### src/rtl/vip_pkg.sv
// rtl/vip_pkg.sv - shared state encoding and default widths for the VIP frame path
package vip_pkg;

  localparam int DWIDTH_DEF = 24;
  localparam int DIM_W_DEF  = 11;
  localparam int FCNT_W_DEF = 16;

  typedef enum logic [1:0] {
    ST_IDLE  = 2'd0,
    ST_RUN   = 2'd1,
    ST_DRAIN = 2'd2
  } seq_state_t;

endpackage

### src/rtl/vip_xy_counter.sv
// rtl/vip_xy_counter.sv - raster x/y counter wrapping at width/height with edge decodes
module vip_xy_counter #(
  parameter int DIM_W = 11
) (
  input  logic             clock,
  input  logic             reset,
  input  logic             clear,
  input  logic             inc,
  input  logic [DIM_W-1:0] width,
  input  logic [DIM_W-1:0] height,
  output logic [DIM_W-1:0] x,
  output logic [DIM_W-1:0] y,
  output logic             first_col,
  output logic             last_col,
  output logic             first_row,
  output logic             last_row
);

  logic [DIM_W-1:0] x_q, x_d;
  logic [DIM_W-1:0] y_q, y_d;

  always_comb begin
    first_col = (x_q == '0);
    last_col  = (x_q == width - DIM_W'(1));
    first_row = (y_q == '0);
    last_row  = (y_q == height - DIM_W'(1));
    x_d = x_q;
    y_d = y_q;
    if (clear) begin
      x_d = '0;
      y_d = '0;
    end else if (inc) begin
      // The final pixel wraps both axes so a restarted frame begins at the origin.
      if (last_col) begin
        x_d = '0;
        y_d = last_row ? '0 : y_q + DIM_W'(1);
      end else begin
        x_d = x_q + DIM_W'(1);
      end
    end
  end

  always_ff @(posedge clock or posedge reset) begin
    if (reset) begin
      x_q <= '0;
      y_q <= '0;
    end else begin
      x_q <= x_d;
      y_q <= y_d;
    end
  end

  assign x = x_q;
  assign y = y_q;

endmodule

### src/rtl/vip_frame_sequencer.sv
// rtl/vip_frame_sequencer.sv - pops width*height pixels from a show-ahead FIFO and
// streams them out registered, tagged with SOF/EOL/EOF and x/y coordinates
module vip_frame_sequencer
  import vip_pkg::*;
#(
  parameter int DWIDTH = DWIDTH_DEF,
  parameter int DIM_W  = DIM_W_DEF,
  parameter int FCNT_W = FCNT_W_DEF
) (
  input  logic              clock,
  input  logic              reset,
  input  logic              start,
  input  logic              stop,
  input  logic [DIM_W-1:0]  cfg_width,
  input  logic [DIM_W-1:0]  cfg_height,
  input  logic              cfg_continuous,
  input  logic              fifo_empty,
  input  logic [DWIDTH-1:0] fifo_q,
  output logic              fifo_rdreq,
  output logic              out_valid,
  input  logic              out_ready,
  output logic [DWIDTH-1:0] out_data,
  output logic              out_sof,
  output logic              out_eol,
  output logic              out_eof,
  output logic [DIM_W-1:0]  out_x,
  output logic [DIM_W-1:0]  out_y,
  output logic              busy,
  output logic              frame_done,
  output logic              cfg_error,
  output logic [FCNT_W-1:0] frame_cnt
);

  seq_state_t state_q, state_d;

  logic [DIM_W-1:0]  width_q, width_d;
  logic [DIM_W-1:0]  height_q, height_d;
  logic              cont_q, cont_d;
  logic              stop_pend_q, stop_pend_d;
  logic              out_valid_q, out_valid_d;
  logic [DWIDTH-1:0] out_data_q, out_data_d;
  logic              out_sof_q, out_sof_d;
  logic              out_eol_q, out_eol_d;
  logic              out_eof_q, out_eof_d;
  logic [DIM_W-1:0]  out_x_q, out_x_d;
  logic [DIM_W-1:0]  out_y_q, out_y_d;
  logic              busy_q, busy_d;
  logic              frame_done_q, frame_done_d;
  logic              cfg_error_q, cfg_error_d;
  logic [FCNT_W-1:0] frame_cnt_q, frame_cnt_d;

  logic             cfg_ok, accept, stop_seen;
  logic             load, cnt_clear, frame_end;
  logic [DIM_W-1:0] rd_x, rd_y;
  logic             first_col, last_col, first_row, last_row;

  assign cfg_ok    = (cfg_width != '0) && (cfg_height != '0);
  assign accept    = out_valid_q && out_ready;
  assign stop_seen = stop_pend_q || stop;

  vip_xy_counter #(
    .DIM_W(DIM_W)
  ) u_rd_xy (
    .clock     (clock),
    .reset     (reset),
    .clear     (cnt_clear),
    .inc       (load),
    .width     (width_q),
    .height    (height_q),
    .x         (rd_x),
    .y         (rd_y),
    .first_col (first_col),
    .last_col  (last_col),
    .first_row (first_row),
    .last_row  (last_row)
  );

  always_ff @(posedge clock or posedge reset) begin
    if (reset) state_q <= ST_IDLE;
    else       state_q <= state_d;
  end

  always_comb begin
    state_d = state_q;
    unique case (state_q)
      ST_IDLE:  if (start && cfg_ok) state_d = ST_RUN;
      ST_RUN:   if (load && last_col && last_row) state_d = ST_DRAIN;
      ST_DRAIN: if (accept) state_d = (cont_q && !stop_seen) ? ST_RUN : ST_IDLE;
      default:  state_d = ST_IDLE;
    endcase
  end

  always_comb begin
    load      = 1'b0;
    cnt_clear = 1'b0;
    frame_end = 1'b0;
    unique case (state_q)
      ST_IDLE:  cnt_clear = start && cfg_ok;
      ST_RUN:   load = !fifo_empty && (!out_valid_q || out_ready);
      ST_DRAIN: begin
        frame_end = accept;
        cnt_clear = accept;
      end
      default: ;
    endcase
  end

  assign fifo_rdreq = load;

  always_comb begin
    width_d  = width_q;
    height_d = height_q;
    cont_d   = cont_q;
    if (state_q == ST_IDLE && start && cfg_ok) begin
      width_d  = cfg_width;
      height_d = cfg_height;
      cont_d   = cfg_continuous;
    end

    // Stop is only honoured at a frame boundary, so it is held until IDLE is reached.
    stop_pend_d = stop_pend_q;
    if (state_d == ST_IDLE)      stop_pend_d = 1'b0;
    else if (state_q != ST_IDLE) stop_pend_d = stop_pend_q || stop;

    out_valid_d = out_valid_q && !out_ready;
    out_data_d  = out_data_q;
    out_sof_d   = out_sof_q;
    out_eol_d   = out_eol_q;
    out_eof_d   = out_eof_q;
    out_x_d     = out_x_q;
    out_y_d     = out_y_q;
    if (load) begin
      out_valid_d = 1'b1;
      out_data_d  = fifo_q;
      out_sof_d   = first_col && first_row;
      out_eol_d   = last_col;
      out_eof_d   = last_col && last_row;
      out_x_d     = rd_x;
      out_y_d     = rd_y;
    end

    busy_d       = (state_d != ST_IDLE);
    frame_done_d = frame_end;
    frame_cnt_d  = frame_end ? frame_cnt_q + FCNT_W'(1) : frame_cnt_q;
    cfg_error_d  = (state_q == ST_IDLE) && start && !cfg_ok;
  end

  always_ff @(posedge clock or posedge reset) begin
    if (reset) begin
      width_q      <= '0;
      height_q     <= '0;
      cont_q       <= 1'b0;
      stop_pend_q  <= 1'b0;
      out_valid_q  <= 1'b0;
      out_data_q   <= '0;
      out_sof_q    <= 1'b0;
      out_eol_q    <= 1'b0;
      out_eof_q    <= 1'b0;
      out_x_q      <= '0;
      out_y_q      <= '0;
      busy_q       <= 1'b0;
      frame_done_q <= 1'b0;
      cfg_error_q  <= 1'b0;
      frame_cnt_q  <= '0;
    end else begin
      width_q      <= width_d;
      height_q     <= height_d;
      cont_q       <= cont_d;
      stop_pend_q  <= stop_pend_d;
      out_valid_q  <= out_valid_d;
      out_data_q   <= out_data_d;
      out_sof_q    <= out_sof_d;
      out_eol_q    <= out_eol_d;
      out_eof_q    <= out_eof_d;
      out_x_q      <= out_x_d;
      out_y_q      <= out_y_d;
      busy_q       <= busy_d;
      frame_done_q <= frame_done_d;
      cfg_error_q  <= cfg_error_d;
      frame_cnt_q  <= frame_cnt_d;
    end
  end

  assign out_valid  = out_valid_q;
  assign out_data   = out_data_q;
  assign out_sof    = out_sof_q;
  assign out_eol    = out_eol_q;
  assign out_eof    = out_eof_q;
  assign out_x      = out_x_q;
  assign out_y      = out_y_q;
  assign busy       = busy_q;
  assign frame_done = frame_done_q;
  assign cfg_error  = cfg_error_q;
  assign frame_cnt  = frame_cnt_q;

endmodule
### config.mk
export PLATFORM = ihp-sg13g2
export DESIGN_NAME = vip_frame_sequencer
export DESIGN_NICKNAME = d
export VERILOG_FILES = /design/src/rtl/vip_pkg.sv /design/src/rtl/vip_xy_counter.sv /design/src/rtl/vip_frame_sequencer.sv
export SDC_FILE = /design/constraint.sdc
export NUM_CORES = 1
export LEC_CHECK = 0
export BUFFER_PORTS_ARGS = -buffer_cell sg13g2_buf_4
export CORE_AREA = 24 24 219 145
export CTS_CLUSTER_DIAMETER = 200
export CTS_CLUSTER_SIZE = 5
export DETAILED_ROUTE_END_ITERATION = 7
export DIE_AREA = 0 0 243 169
export GPL_TIMING_DRIVEN = 0
export MAX_ROUTING_LAYER = Metal4
export PLACE_DENSITY = 0.68
export SLEW_MARGIN = 20
export SYNTH_ARGS = -nofsm -noshare
export SYNTH_HDL_FRONTEND = slang
export SYNTH_SLANG_ARGS = --single-unit
### constraint.sdc
create_clock -name clock -period 2.9 [get_ports clock]
set_input_delay 0.29 -clock clock [delete_from_list [all_inputs] [get_ports clock]]
set_output_delay 0.29 -clock clock [all_outputs]
set_load 0.005 [all_outputs]
Word level (Yosys, flattened, before mapping)
Index checks and enable logic that the tools add are counted.
Operators by class
  multiplexer cells: 18
  reductions and logical operators: 32
  $add $sub $neg: 5
  eq/ne operators: 4
Operators with widths (count)
  2-to-1 mux 11 bit: 7
  adder 11 x 1 -> 11 bit, second input constant: 2
  == test 11 bit: 2
  logical NOT 11 bit: 2
  nonzero test 11 bit: 2
  subtractor 11 x 1 -> 11 bit, second input constant: 2
  adder 16 x 1 -> 16 bit, second input constant: 1
  logical AND 1 bit: 13
  nonzero test 2 bit: 5
  2-to-1 mux 1 bit: 6
  2-to-1 mux 2 bit: 3
  case mux 2 bit (3 select lines): 1
  logical NOT 1 bit: 5
  logical NOT 2 bit: 2
  == test 2 x 1 -> 1 bit, second input constant: 1
  == test 2 bit, second input constant: 1
  logical OR 1 bit: 2
  case mux 1 bit (2 select lines): 1
  AND reduction 2 bit: 1
Word-level totals
  input port bits: 53
  flip-flop bits (word level): 117
  output and inout port bits: 70
  logic and storage cells: 77

Longest topological paths before layout
Gate-level depths: netlist of run 1.
  word-level depth: 10
  depth in mapped cells: 10
  gate-level depth less buffers: 7

By module
From an unflattened synthesis of run 1, not the netlist that was laid out.
Second synthesis, totals
  cells, all modules: 504
  area total of the unflattened synthesis: 10372.6 sq um
By module, submodules not included
  vip_frame_sequencer: area an instance 6976.4 sq um, cells an instance 254, instances 1
  vip_xy_counter: area an instance 3396.3 sq um, cells an instance 250, instances 1

Worst setup path before layout of run 1
No wires, ideal clock.
  path kind: input to register
  from: input out_ready
  to: register frame_cnt_q[15], in the netlist frame_cnt[15]
  arrival time: 1.376 ns
  setup time: 0.122 ns
  stages: 8
  setup slack: 1.402 ns
  cells stage by stage: and2_1 > nand4_1 > nor3_2 > and3_2 > and3_1 > buf_8 > nand4_1 > xnor2_1
Between the ends
  cells in the longest elaborated chain, start to end: 2
RTL lines
  start, declared: line vip_frame_sequencer.sv:21  | input logic out_ready,
  logical AND 1 bit: line vip_frame_sequencer.sv:58  | assign accept = out_valid_q && out_ready;
  2-to-1 mux 1 bit: line vip_frame_sequencer.sv:97  | unique case (state_q)
  end signal, assigned: line vip_frame_sequencer.sv:180  | frame_cnt_q <= frame_cnt_d;
  end, declared: line vip_frame_sequencer.sv:50  | logic [FCNT_W-1:0] frame_cnt_q, frame_cnt_d;
Every way passes these cells.
A chain may end at the register's enable or synchronous reset.

Worst setup path in the final report of run 1
  from: register width_q[0]
  to: register u_rd_xy.y_q[9], in the netlist u_rd_xy.y[9]
Between the ends
  cells in the longest elaborated chain, start to end: 4
RTL lines
  start, declared: line vip_frame_sequencer.sv:36  | logic [DIM_W-1:0] width_q, width_d;
  start signal, assigned: line vip_frame_sequencer.sv:166  | width_q <= width_d;
  subtractor 11 x 1 -> 11 bit: line vip_xy_counter.sv:24  | last_col = (x_q == width - DIM_W'(1));
  == test 11 bit: line vip_xy_counter.sv:24
  nonzero test 2 bit (no line)
  AND reduction 2 bit (no line)
  end signal, assigned: line vip_xy_counter.sv:49  | y_q <= y_d;
  end, declared: line vip_xy_counter.sv:20  | logic [DIM_W-1:0] y_q, y_d;
Every way passes these cells.

==> results of run 1 <==
[worst max-delay path by stage]
stage	end	cells past startpoint
floorplan	busy	1
global placement	out_y[7]	2
detailed placement	u_rd_xy.y[9]	13
CTS	fifo_rdreq	6
global route	fifo_rdreq	6
finish	u_rd_xy.y[9]	10
[per-stage QoR]
step	hold slack, ns	utilization, %	area (sq um)	worst slack (ns)
final	0.1163	60.25	13760	0.9960
after global routing	0.09246	60.25	13760	0.8705
after CTS	0.09398	60.25	13760	1.014
after detailed placement	0.2814	53.40	12190	0.7699
after global placement	0.2733	52.19	11920	-0.3955
after floorplan	0.2621	-	10150	0.3967
[layout make-up]
class                      instances  area, sq um  share of cell area [%]
sequential                       117         5732                   41.66
inverter                          18        97.98                  0.7121
timing repair buffer             160         2047                   14.88
clock inverter                    11        59.88                  0.4352
multi-input combinational        326         3990                   29.00
clock buffer                      49         1504                   10.93
buffer                            36        328.4                   2.387
[cells by family after synthesis]
kind of cell           after synthesis
AND/OR/NAND/NOR                    166
flip-flops                         117
multiplexers                        78
buffers and inverters               54
XOR/XNOR                            42
AO/OA/AOI/OAI                       40
[state kept, by name, summed over array words and instances, names as in the netlist, 11 cells and up]
| register | cells |
|---|---|
| u_rd_xy.y | 11 |
| height_q | 11 |
| out_y | 11 |
| out_data | 24 |
| frame_cnt | 16 |
| width_q | 11 |
| u_rd_xy.x | 11 |
| out_x | 11 |
[placed cells by master (no fill, tap or decap), drive strengths merged]
cell	n
and2	11
nand3b	5
a22oi	11
and3	8
a221oi	1
and4	4
nor4	11
or4	2
nand3	19
xnor2	20
or2	3
or3	4
nand4	10
xor2	22
nand2	23
nor2	28
dfrbpq	117
o21ai	22
mux2	78
nand2b	9
buf	245
nor2b	11
inv	29
a21oi	6
nor3	18
[per-layer routing]
layer	part of all wire [%]	vias to the layer above	track usage, %
Metal5	0	-	-
Metal4	1.6	0	0.01061
Metal3	50	94	13.36
Metal2	49	1951	16.12
Metal1	-	2250	-
[report_power, final]
group	internal [uW]	switching [uW]	total [uW]
clock	1640	633	2280
sequential	2340	59.4	2400
combinational	317	243	560
total	4300	935	5230
[critical path, cell delays in order (launching register included)]
cell,delay (ns)
dfrbpq_1,0.22
nor4_2,0.27
nand3_1,0.21
xnor2_1,0.11
and4_1,0.17
nand4_1,0.13
buf_4,0.13
nand2b_2,0.13
buf_8,0.09
buf_1,0.16
o21ai_1,0.14
==> results.sh, run 1 <==
export IMPL_outcome="complete, but fails checks"
export IMPL_violations="fanout limit"
export IMPL_core_sq_um=22840
export IMPL_power_density_nw_per_um2=380.4
export IMPL_grt_ovfl_total=0
export IMPL_antennaDiodeCount=0
export IMPL_die_area_sq_um=41070
export IMPL_fin_crit_sh_pct=65.66
export IMPL_hold_class="in2reg"
export IMPL_cts_setup_buffers=0
export IMPL_synth_compound_area_share_pct=3.822
export IMPL_synth_area_top_cells="dfrbpq_1 (56%), mux2_1 (14%), xor2_1 (3.1%)"
export IMPL_min_from="stop"
export IMPL_rsz0062_at_grt="false"
export IMPL_drive_gt1_share_pct=26.78
export IMPL_cts_hold_buffers_added=0
export IMPL_synth_common_cells="dfrbpq_1 (117), mux2_1 (78), nor2_1 (27)"
export IMPL_tightest_slew_ns=0.2998
export IMPL_drv_fanout=1
export IMPL_synth_flop_cell="dfrbpq_1"
export IMPL_antenna_found_initial=0
export IMPL_grt_pass1_wl_um=34000
export IMPL_cts_buffers=49
export IMPL_fp_dieH_um=169
export IMPL_leakagePower_uw=0.6959
export IMPL_nFillCells=1109
export IMPL_numPlacedInstances=657
export IMPL_hold_violations=0
export IMPL_htreeDepth=5
export IMPL_cp_start_kind="flip-flop"
export IMPL_vdd_ir_drop_max_v=0.004545
export IMPL_rr_worst_depth=10
export IMPL_clk_latency_ns=0.37
export IMPL_via_count=4295
export IMPL_ys_types=34
export IMPL_synth_nets=550
export IMPL_cp_max_fo=8
export IMPL_setup_viol=0
export IMPL_arrival_ns=2.13
export IMPL_metal3_length_um=11070
export IMPL_synth_area_mux_share_pct=13.95
export IMPL_yosys_warnings=1
export IMPL_ys_seq_elements=117
export IMPL_area_delta_synth_final_pct=35.58
export IMPL_clock_skew_ns=0.01067
export IMPL_post_cts_resized=0
export IMPL_synth_yosys_seq_area_share_pct=56.48
export IMPL_place_hpwl_um=17580
export IMPL_drcViolationCount=0
export IMPL_max_cap_violations=0
export IMPL_rr_endpoint="u_rd_xy.y[9]"
export IMPL_rrSetupSlack_ns=1.0
export IMPL_wl_metal2_um=10830
export IMPL_avgSynthCellArea_sq_um=20.42
export IMPL_hold_depth=3
export IMPL_synthCells=497
export IMPL_drt_vias_per_instance=5.990
export IMPL_synthXorXnorAreaFrac_pct=6.008
export IMPL_numPortBuffers=122
export IMPL_cts_sinks=117
export IMPL_grt_pass1_vias=4654
export IMPL_routed_wl_um=22240
export IMPL_grt_use_total_pct=10.12
export IMPL_drv_slew=0
export IMPL_routedWlPerCell_um=31.02
export IMPL_synth_largest_area_cell="dfrbpq_1"
export IMPL_root_buffer="buf_8"
export IMPL_reg2reg_from="width_q[0]"
export IMPL_gp_congestion=0.6566
export IMPL_fmax_mhz=525.2
export IMPL_whs_endpoint="stop_pend_q"
export IMPL_endpoint_kind="flip-flop"
export IMPL_setup_tns_final_ns=0
export IMPL_slew_headroom_pct=88.04
export IMPL_grt_max_degree=17
export IMPL_cts_tree="built"
export IMPL_nets=761
export IMPL_finalCriticalPeriod_ns=1.904
export IMPL_yosysTopAreaCellShare_pct=56.48
export IMPL_synth_most_common_cell="dfrbpq_1"
export IMPL_synth_comb_area_leader="simple AND/OR/NAND/NOR gates"
export IMPL_crit_type="reg2reg"
export IMPL_clockBufferDepth=3
export IMPL_stdcell_count=717
export IMPL_final_antenna_net_count=0
export IMPL_boundaryPins=123
export IMPL_drtPass1Iterations=4
export IMPL_routed_wl_metal4_um=345
export IMPL_critPathRequiredTime_ns=3.13
export IMPL_cts_clk_slew_worst_paths_ns=0.02
export IMPL_netlist_area_sq_um=10150
export IMPL_dr_first_iter_drc_count=227
export IMPL_start_util_pct=44.44
export IMPL_tapCellCount=0
export IMPL_synth_simple_area_share_pct=15.54
export IMPL_power_uw=5234
export IMPL_fp_row_count=31
export IMPL_die_x_um=243
export IMPL_critPathLaunch="width_q[0]"
No activity file was read; power rests on OpenSTA's default activity.
==> run 2, diff against run 1 <==
Clock period 2.9 ns to 1.92 ns, I/O delays scaled along.
==> run 2 against run 1 <==
The run still ends with fanout limit unresolved. Sequential share of layout area down 0.99 points. Worst setup slack worse by 0.87 ns. Flip-flop and latch count unchanged. Non-clock buffer count up 21. Clock skew about the same. Sequential power up 51%. Routed wire length up 0.36%. Clock power up 50%. Hold slack worse by 0.098 ns. Die area unchanged.
==> results.sh, run 2 (synthesized netlist as in run 1, its figures left out) <==
export IMPL_outcome="complete, but fails checks"
export IMPL_violations="fanout limit"
export IMPL_seq_power_share_pct=45.8
export IMPL_area_delta_synth_final_pct=38.89
export IMPL_htreeDepth=5
export IMPL_max_cap_violations=0
export IMPL_setup_viol=0
export IMPL_clk_latency_ns=0.37
export IMPL_multi_input_area_sq_um=3997
export IMPL_numPortBuffers=122
export IMPL_start_util_pct=44.44
export IMPL_dr_first_iter_drc_count=181
export IMPL_drtPass1Iterations=4
export IMPL_place_hpwl_um=17540
export IMPL_fp_dieH_um=169
export IMPL_tightest_slew_ns=0.3009
export IMPL_cts_tree="built"
export IMPL_endpoint_kind="flip-flop"
export IMPL_grt_max_degree=17
export IMPL_grt_pass1_wl_um=33960
export IMPL_nets=782
export IMPL_finalCriticalPeriod_ns=1.799
export IMPL_power_switching_uw=1399
export IMPL_clock_skew_ns=0.01051
export IMPL_seq_area_sq_um=5732
export IMPL_die_area_sq_um=41070
export IMPL_rr_worst_depth=11
export IMPL_rsz0062_at_grt="false"
export IMPL_cp_max_fo=8
export IMPL_nFillCells=1096
export IMPL_grt_use_total_pct=10.04
export IMPL_design_area_sq_um=14090
export IMPL_antennaDiodeCount=0
export IMPL_drv_slew=0
export IMPL_layout_common_cells="buf_4 (124), dfrbpq_1 (117), mux2_1 (78)"
export IMPL_tapCellCount=0
export IMPL_gp_congestion=0.6513
export IMPL_routed_wl_um=22320
export IMPL_routedWlPerCell_um=30.24
export IMPL_fin_crit_sh_pct=93.69
export IMPL_fmax_mhz=555.9
export IMPL_grt_pass1_vias=4677
export IMPL_stdcell_count=738
export IMPL_fp_row_count=31
export IMPL_core_sq_um=22840
export IMPL_cts_clk_slew_worst_paths_ns=0.02
export IMPL_place_area_sq_um=12190
export IMPL_largest_reg_flops=24
export IMPL_place_ws_ns=-0.1312
export IMPL_netSwitchingFraction_pct=17.67
export IMPL_drt_vias_per_instance=5.822
export IMPL_cts_buffers=49
export IMPL_setup_tns_final_ns=0
export IMPL_clockBufferDepth=3
export IMPL_hold_violations=0
export IMPL_hold_depth=3
export IMPL_arrival_ns=2.02
export IMPL_comb_power_share_pct=11.0
export IMPL_antenna_found_initial=0
export IMPL_drcViolationCount=0
export IMPL_power_clock_fraction_pct=43.2
export IMPL_cts_sinks=117
export IMPL_hold_class="in2reg"
export IMPL_critPathRequiredTime_ns=2.15
export IMPL_drv_fanout=1
export IMPL_leakagePower_uw=0.6810
export IMPL_via_count=4297
export IMPL_slew_headroom_pct=88.00
export IMPL_crit_type="reg2reg"
export IMPL_power_density_nw_per_um2=561.5
export IMPL_drive_gt1_share_pct=26.42
export IMPL_setup_ws_ns=0.1212
export IMPL_final_antenna_net_count=0
export IMPL_cp_start_kind="flip-flop"
export IMPL_final_common_cell="buf_4"
export IMPL_internal_power_uw=6514
export IMPL_vdd_ir_drop_max_v=0.009608
export IMPL_grt_ovfl_total=0
export IMPL_root_buffer="buf_8"
export IMPL_boundaryPins=123
export IMPL_numPlacedInstances=656
export IMPL_die_x_um=243
-- run 2: layout make-up --
class,instances,share of cell area [%]
plain buffers,36,2.330
clock buffers,49,10.67
flip-flops and latches,117,40.67
multi-input cells,326,28.36
inverters,18,0.7080
clock inverters,11,0.4248
repair buffers,181,16.84
-- run 2: worst paths after layout --
check                                 start  slack, ns      endpoint
worst min-delay path                   stop       0.02   stop_pend_q
worst max register to register   width_q[3]       0.12  u_rd_xy.y[4]
worst max-delay path             width_q[3]       0.12  u_rd_xy.y[4]
min in group asynchronous             reset       0.24   out_data[7]
max in group asynchronous             reset       0.95  frame_cnt[0]
worst min register to register  stop_pend_q       0.28   stop_pend_q
-- run 2: what timing repair did --
| item | 4_1_cts | 5_1_grt |
|---|---|---|
| hold buffers | 4 | 15 |
| setup buffers | 0 | 3 |
| gates resized for setup | 0 | 2 |
| endpoints found under the hold margin | 4 | 15 |
| setup endpoints to repair | 0 | 16 |
-- run 2: power by group through the flow --
| stage | Clock [uW] | Sequential (uW) | Combinational (uW) |
|---|---|---|---|
| 2_1_floorplan | 0 | 3620 | 481 |
| 3_3_place_gp | 0 | 3650 | 805 |
| 3_5_place_dp | 0 | 3650 | 851 |
| 4_1_cts | 3460 | 3630 | 858 |
| 5_1_grt | 3590 | 3650 | 958 |
| 6_report | 3420 | 3620 | 871 |
-- run 2: per-layer routing --
metal / GRT usage (%) / up-vias / wire length, um
Metal4: 0 / 0 / 292
Metal2: 16.21 / 1937 / 11270
Metal3: 13.09 / 67 / 10750
Metal1: - / 2293 / -
Metal5: - / - / 0
-- run 2: critical path: stages (launching register included) --
cell,delay [ns]
dfrbpq_1,0.21
nor4_2,0.25
buf_1,0.13
nand3_1,0.09
mux2_1,0.15
and4_1,0.13
nand4_1,0.12
buf_4,0.12
nand2b_2,0.13
buf_8,0.09
buf_2,0.13
o21ai_1,0.11
-- run 2: stage by stage --
step / power (uW) / utilization [%] / hold slack (ns)
after CTS: 7940 / 60.51 / 0.0001088
final: 7914 / 61.72 / 0.01847
after global routing: 8192 / 61.72 / 0.001324
after detailed placement: 4498 / 53.38 / 0.2799
after global placement: 4454 / 52.20 / 0.2720
after floorplan: 4105 / - / 0.2621
==> run 3, diff against run 2 <==
Settings changed: CORE_AREA 24 24 219 145 to 18 18 213 139, DIE_AREA 0 0 243 169 to 0 0 231 157, REMOVE_ABC_BUFFERS set to 1.
==> run 3 against run 2 <==
Worst setup slack got worse by 0.028 ns. The run still ends with fanout limit unresolved. Clock power about the same. Largest power group unchanged. Die area shrank 12%. Routed wire length is 6.5% lower. Clock-buffer cell count unchanged. Total power shrank 0.38%. Final area shrank 3.3%.
==> results.sh, run 3 (synthesized netlist as in run 1, its figures left out) <==
export IMPL_outcome="complete, but fails checks"
export IMPL_violations="fanout limit"
export IMPL_routed_wl_metal4_um=372
export IMPL_critPathRequiredTime_ns=2.14
export IMPL_crit_chain="nand2b_1, nor3_2, buf_4, buf_4, and4_1, nand4_1, buf_2, buf_2, nand2b_2, buf_4, o21ai_1"
export IMPL_antennaDiodeCount=0
export IMPL_core_sq_um=22780
export IMPL_critPathSlowestCell="dfrbpq_1"
export IMPL_place_area_sq_um=11940
export IMPL_die_area_sq_um=36270
export IMPL_area_delta_synth_final_pct=34.31
export IMPL_dr_first_iter_drc_count=203
export IMPL_design_area_sq_um=13630
export IMPL_tapCellCount=0
export IMPL_antenna_found_initial=0
export IMPL_drive_gt1_share_pct=26.93
export IMPL_start_util_pct=44.55
export IMPL_cp_start_kind="flip-flop"
export IMPL_rr_worst_depth=11
export IMPL_max_cap_violations=0
export IMPL_crit_type="reg2reg"
export IMPL_cts_sinks=117
export IMPL_htreeDepth=5
export IMPL_cts_tree="built"
export IMPL_vdd_ir_drop_max_v=0.007144
export IMPL_grt_pass1_vias=4682
export IMPL_fmax_mhz=547.3
export IMPL_crit_top_cell="buf_4"
export IMPL_clockBufferDepth=3
export IMPL_leakagePower_uw=0.7006
export IMPL_cp_top_family="simple AND/OR/NAND/NOR gates"
export IMPL_layout_common_cells="buf_4 (125), dfrbpq_1 (117), mux2_1 (78)"
export IMPL_power_density_nw_per_um2=578.4
export IMPL_reg2reg_from="state_q[0]"
export IMPL_nFillCells=1102
export IMPL_grt_max_degree=17
export IMPL_root_buffer="buf_8"
export IMPL_clock_skew_ns=0.004170
export IMPL_metal3_length_um=9559
export IMPL_whs_endpoint="out_data[22]"
export IMPL_place_hpwl_um=16100
export IMPL_rr_endpoint="u_rd_xy.y[2]"
export IMPL_fp_row_count=31
export IMPL_tightest_slew_ns=0.3043
export IMPL_via_count=4211
export IMPL_endpoint_kind="flip-flop"
export IMPL_finalCriticalPeriod_ns=1.827
export IMPL_largest_reg_flops=24
export IMPL_hold_class="in2reg"
export IMPL_rrSetupSlack_ns=0.09
export IMPL_arrival_ns=2.05
export IMPL_routedWlPerCell_um=29.91
export IMPL_die_x_um=231
export IMPL_cts_buffers=49
export IMPL_final_antenna_net_count=0
export IMPL_fp_dieH_um=157
export IMPL_clk_latency_ns=0.36
export IMPL_drt_vias_per_instance=6.033
export IMPL_grt_pass1_wl_um=32820
export IMPL_final_common_cell="buf_4"
export IMPL_drtPass1Iterations=4
export IMPL_boundaryPins=123
export IMPL_slew_headroom_pct=87.86
export IMPL_cp_max_fo=8
export IMPL_setup_viol=0
export IMPL_drv_fanout=1
export IMPL_drcViolationCount=0
export IMPL_nets=742
export IMPL_gp_congestion=0.6710
export IMPL_min_from="fifo_q[22]"
export IMPL_power_uw=7884
export IMPL_routed_wl_um=20880
export IMPL_fin_crit_sh_pct=95.17
export IMPL_hold_depth=2
export IMPL_numPortBuffers=122
export IMPL_cts_clk_slew_worst_paths_ns=0.02
export IMPL_critPathBufInv=5
export IMPL_hold_violations=0
export IMPL_grt_use_total_pct=10.90
export IMPL_max_stage_delay_ns=0.20
export IMPL_wl_metal2_um=10950
export IMPL_drv_slew=0
export IMPL_grt_ovfl_total=0
-- run 3: how the worst max path moves through the flow --
stage / end / slack, ns / start / cells after the start
finish: u_rd_xy.y[2] / 0.09 / state_q[0] / 11
CTS: u_rd_xy.y[2] / 0.009 / width_q[0] / 10
detailed placement: u_rd_xy.y[2] / -0.46 / state_q[0] / 11
global route: u_rd_xy.y[3] / -0.004 / width_q[1] / 10
global placement: u_rd_xy.x[3] / -4.07 / state_q[0] / 6
floorplan: u_rd_xy.y[0] / -2.37 / state_q[1] / 6
-- run 3: power breakdown --
group	internal, uW	switching (uW)	total, uW
clock network	2480	963	3440
registers	3530	155	3690
logic	462	289	751
total	6480	1410	7880
-- run 3: routing by layer --
metal | GRT usage (%) | part of all wire (%) | vias to the layer above
Metal2 | 18.89 | 52 | 1913
Metal3 | 13.07 | 46 | 79
Metal1 | - | - | 2219
Metal5 | - | 0 | -
Metal4 | 0.01249 | 1.8 | 0
-- run 3: layout make-up --
| cell class | instances | area [sq um] | share of cell area, % |
|---|---|---|---|
| clock buffer | 49 | 1504 | 11.04 |
| clock inverter | 11 | 59.88 | 0.4393 |
| inverter | 18 | 97.98 | 0.7188 |
| multi-input combinational | 326 | 4008 | 29.41 |
| sequential | 117 | 5732 | 42.05 |
| timing repair buffer | 177 | 2228 | 16.35 |
-- run 3: worst reg2reg max path: cells and delay by family (launching register included) --
family | cells | stage delay, ns
AO/OA/AOI/OAI | 1 | 0.11
buffers and inverters | 5 | 0.68
flip-flops | 1 | 0.20
AND/OR/NAND/NOR | 5 | 0.68
-- run 3: through the flow --
stage	setup TNS, ns	setup WS (ns)	hold slack (ns)	util, %	std cells
2_1_floorplan	-184.55	-2.369	0.2621	-	461
3_3_place_gp	-370.96	-4.068	0.2765	50.88	583
3_5_place_dp	-7.526	-0.4623	0.2880	52.41	631
4_1_cts	0	0.008831	0.001452	59.50	693
5_1_grt	-0.005924	-0.004246	0.001601	59.83	698
6_report	0	0.09273	0.02195	59.83	698
-- run 3: what timing repair did --
item / 4_1_cts / 5_1_grt
pin swaps: 2 / 2
endpoints found under the setup margin: 23 / 16
hold buffers: 0 / 3
resized for setup: 10 / 4
setup buffers: 2 / 2
endpoints found under the hold margin: 0 / 3
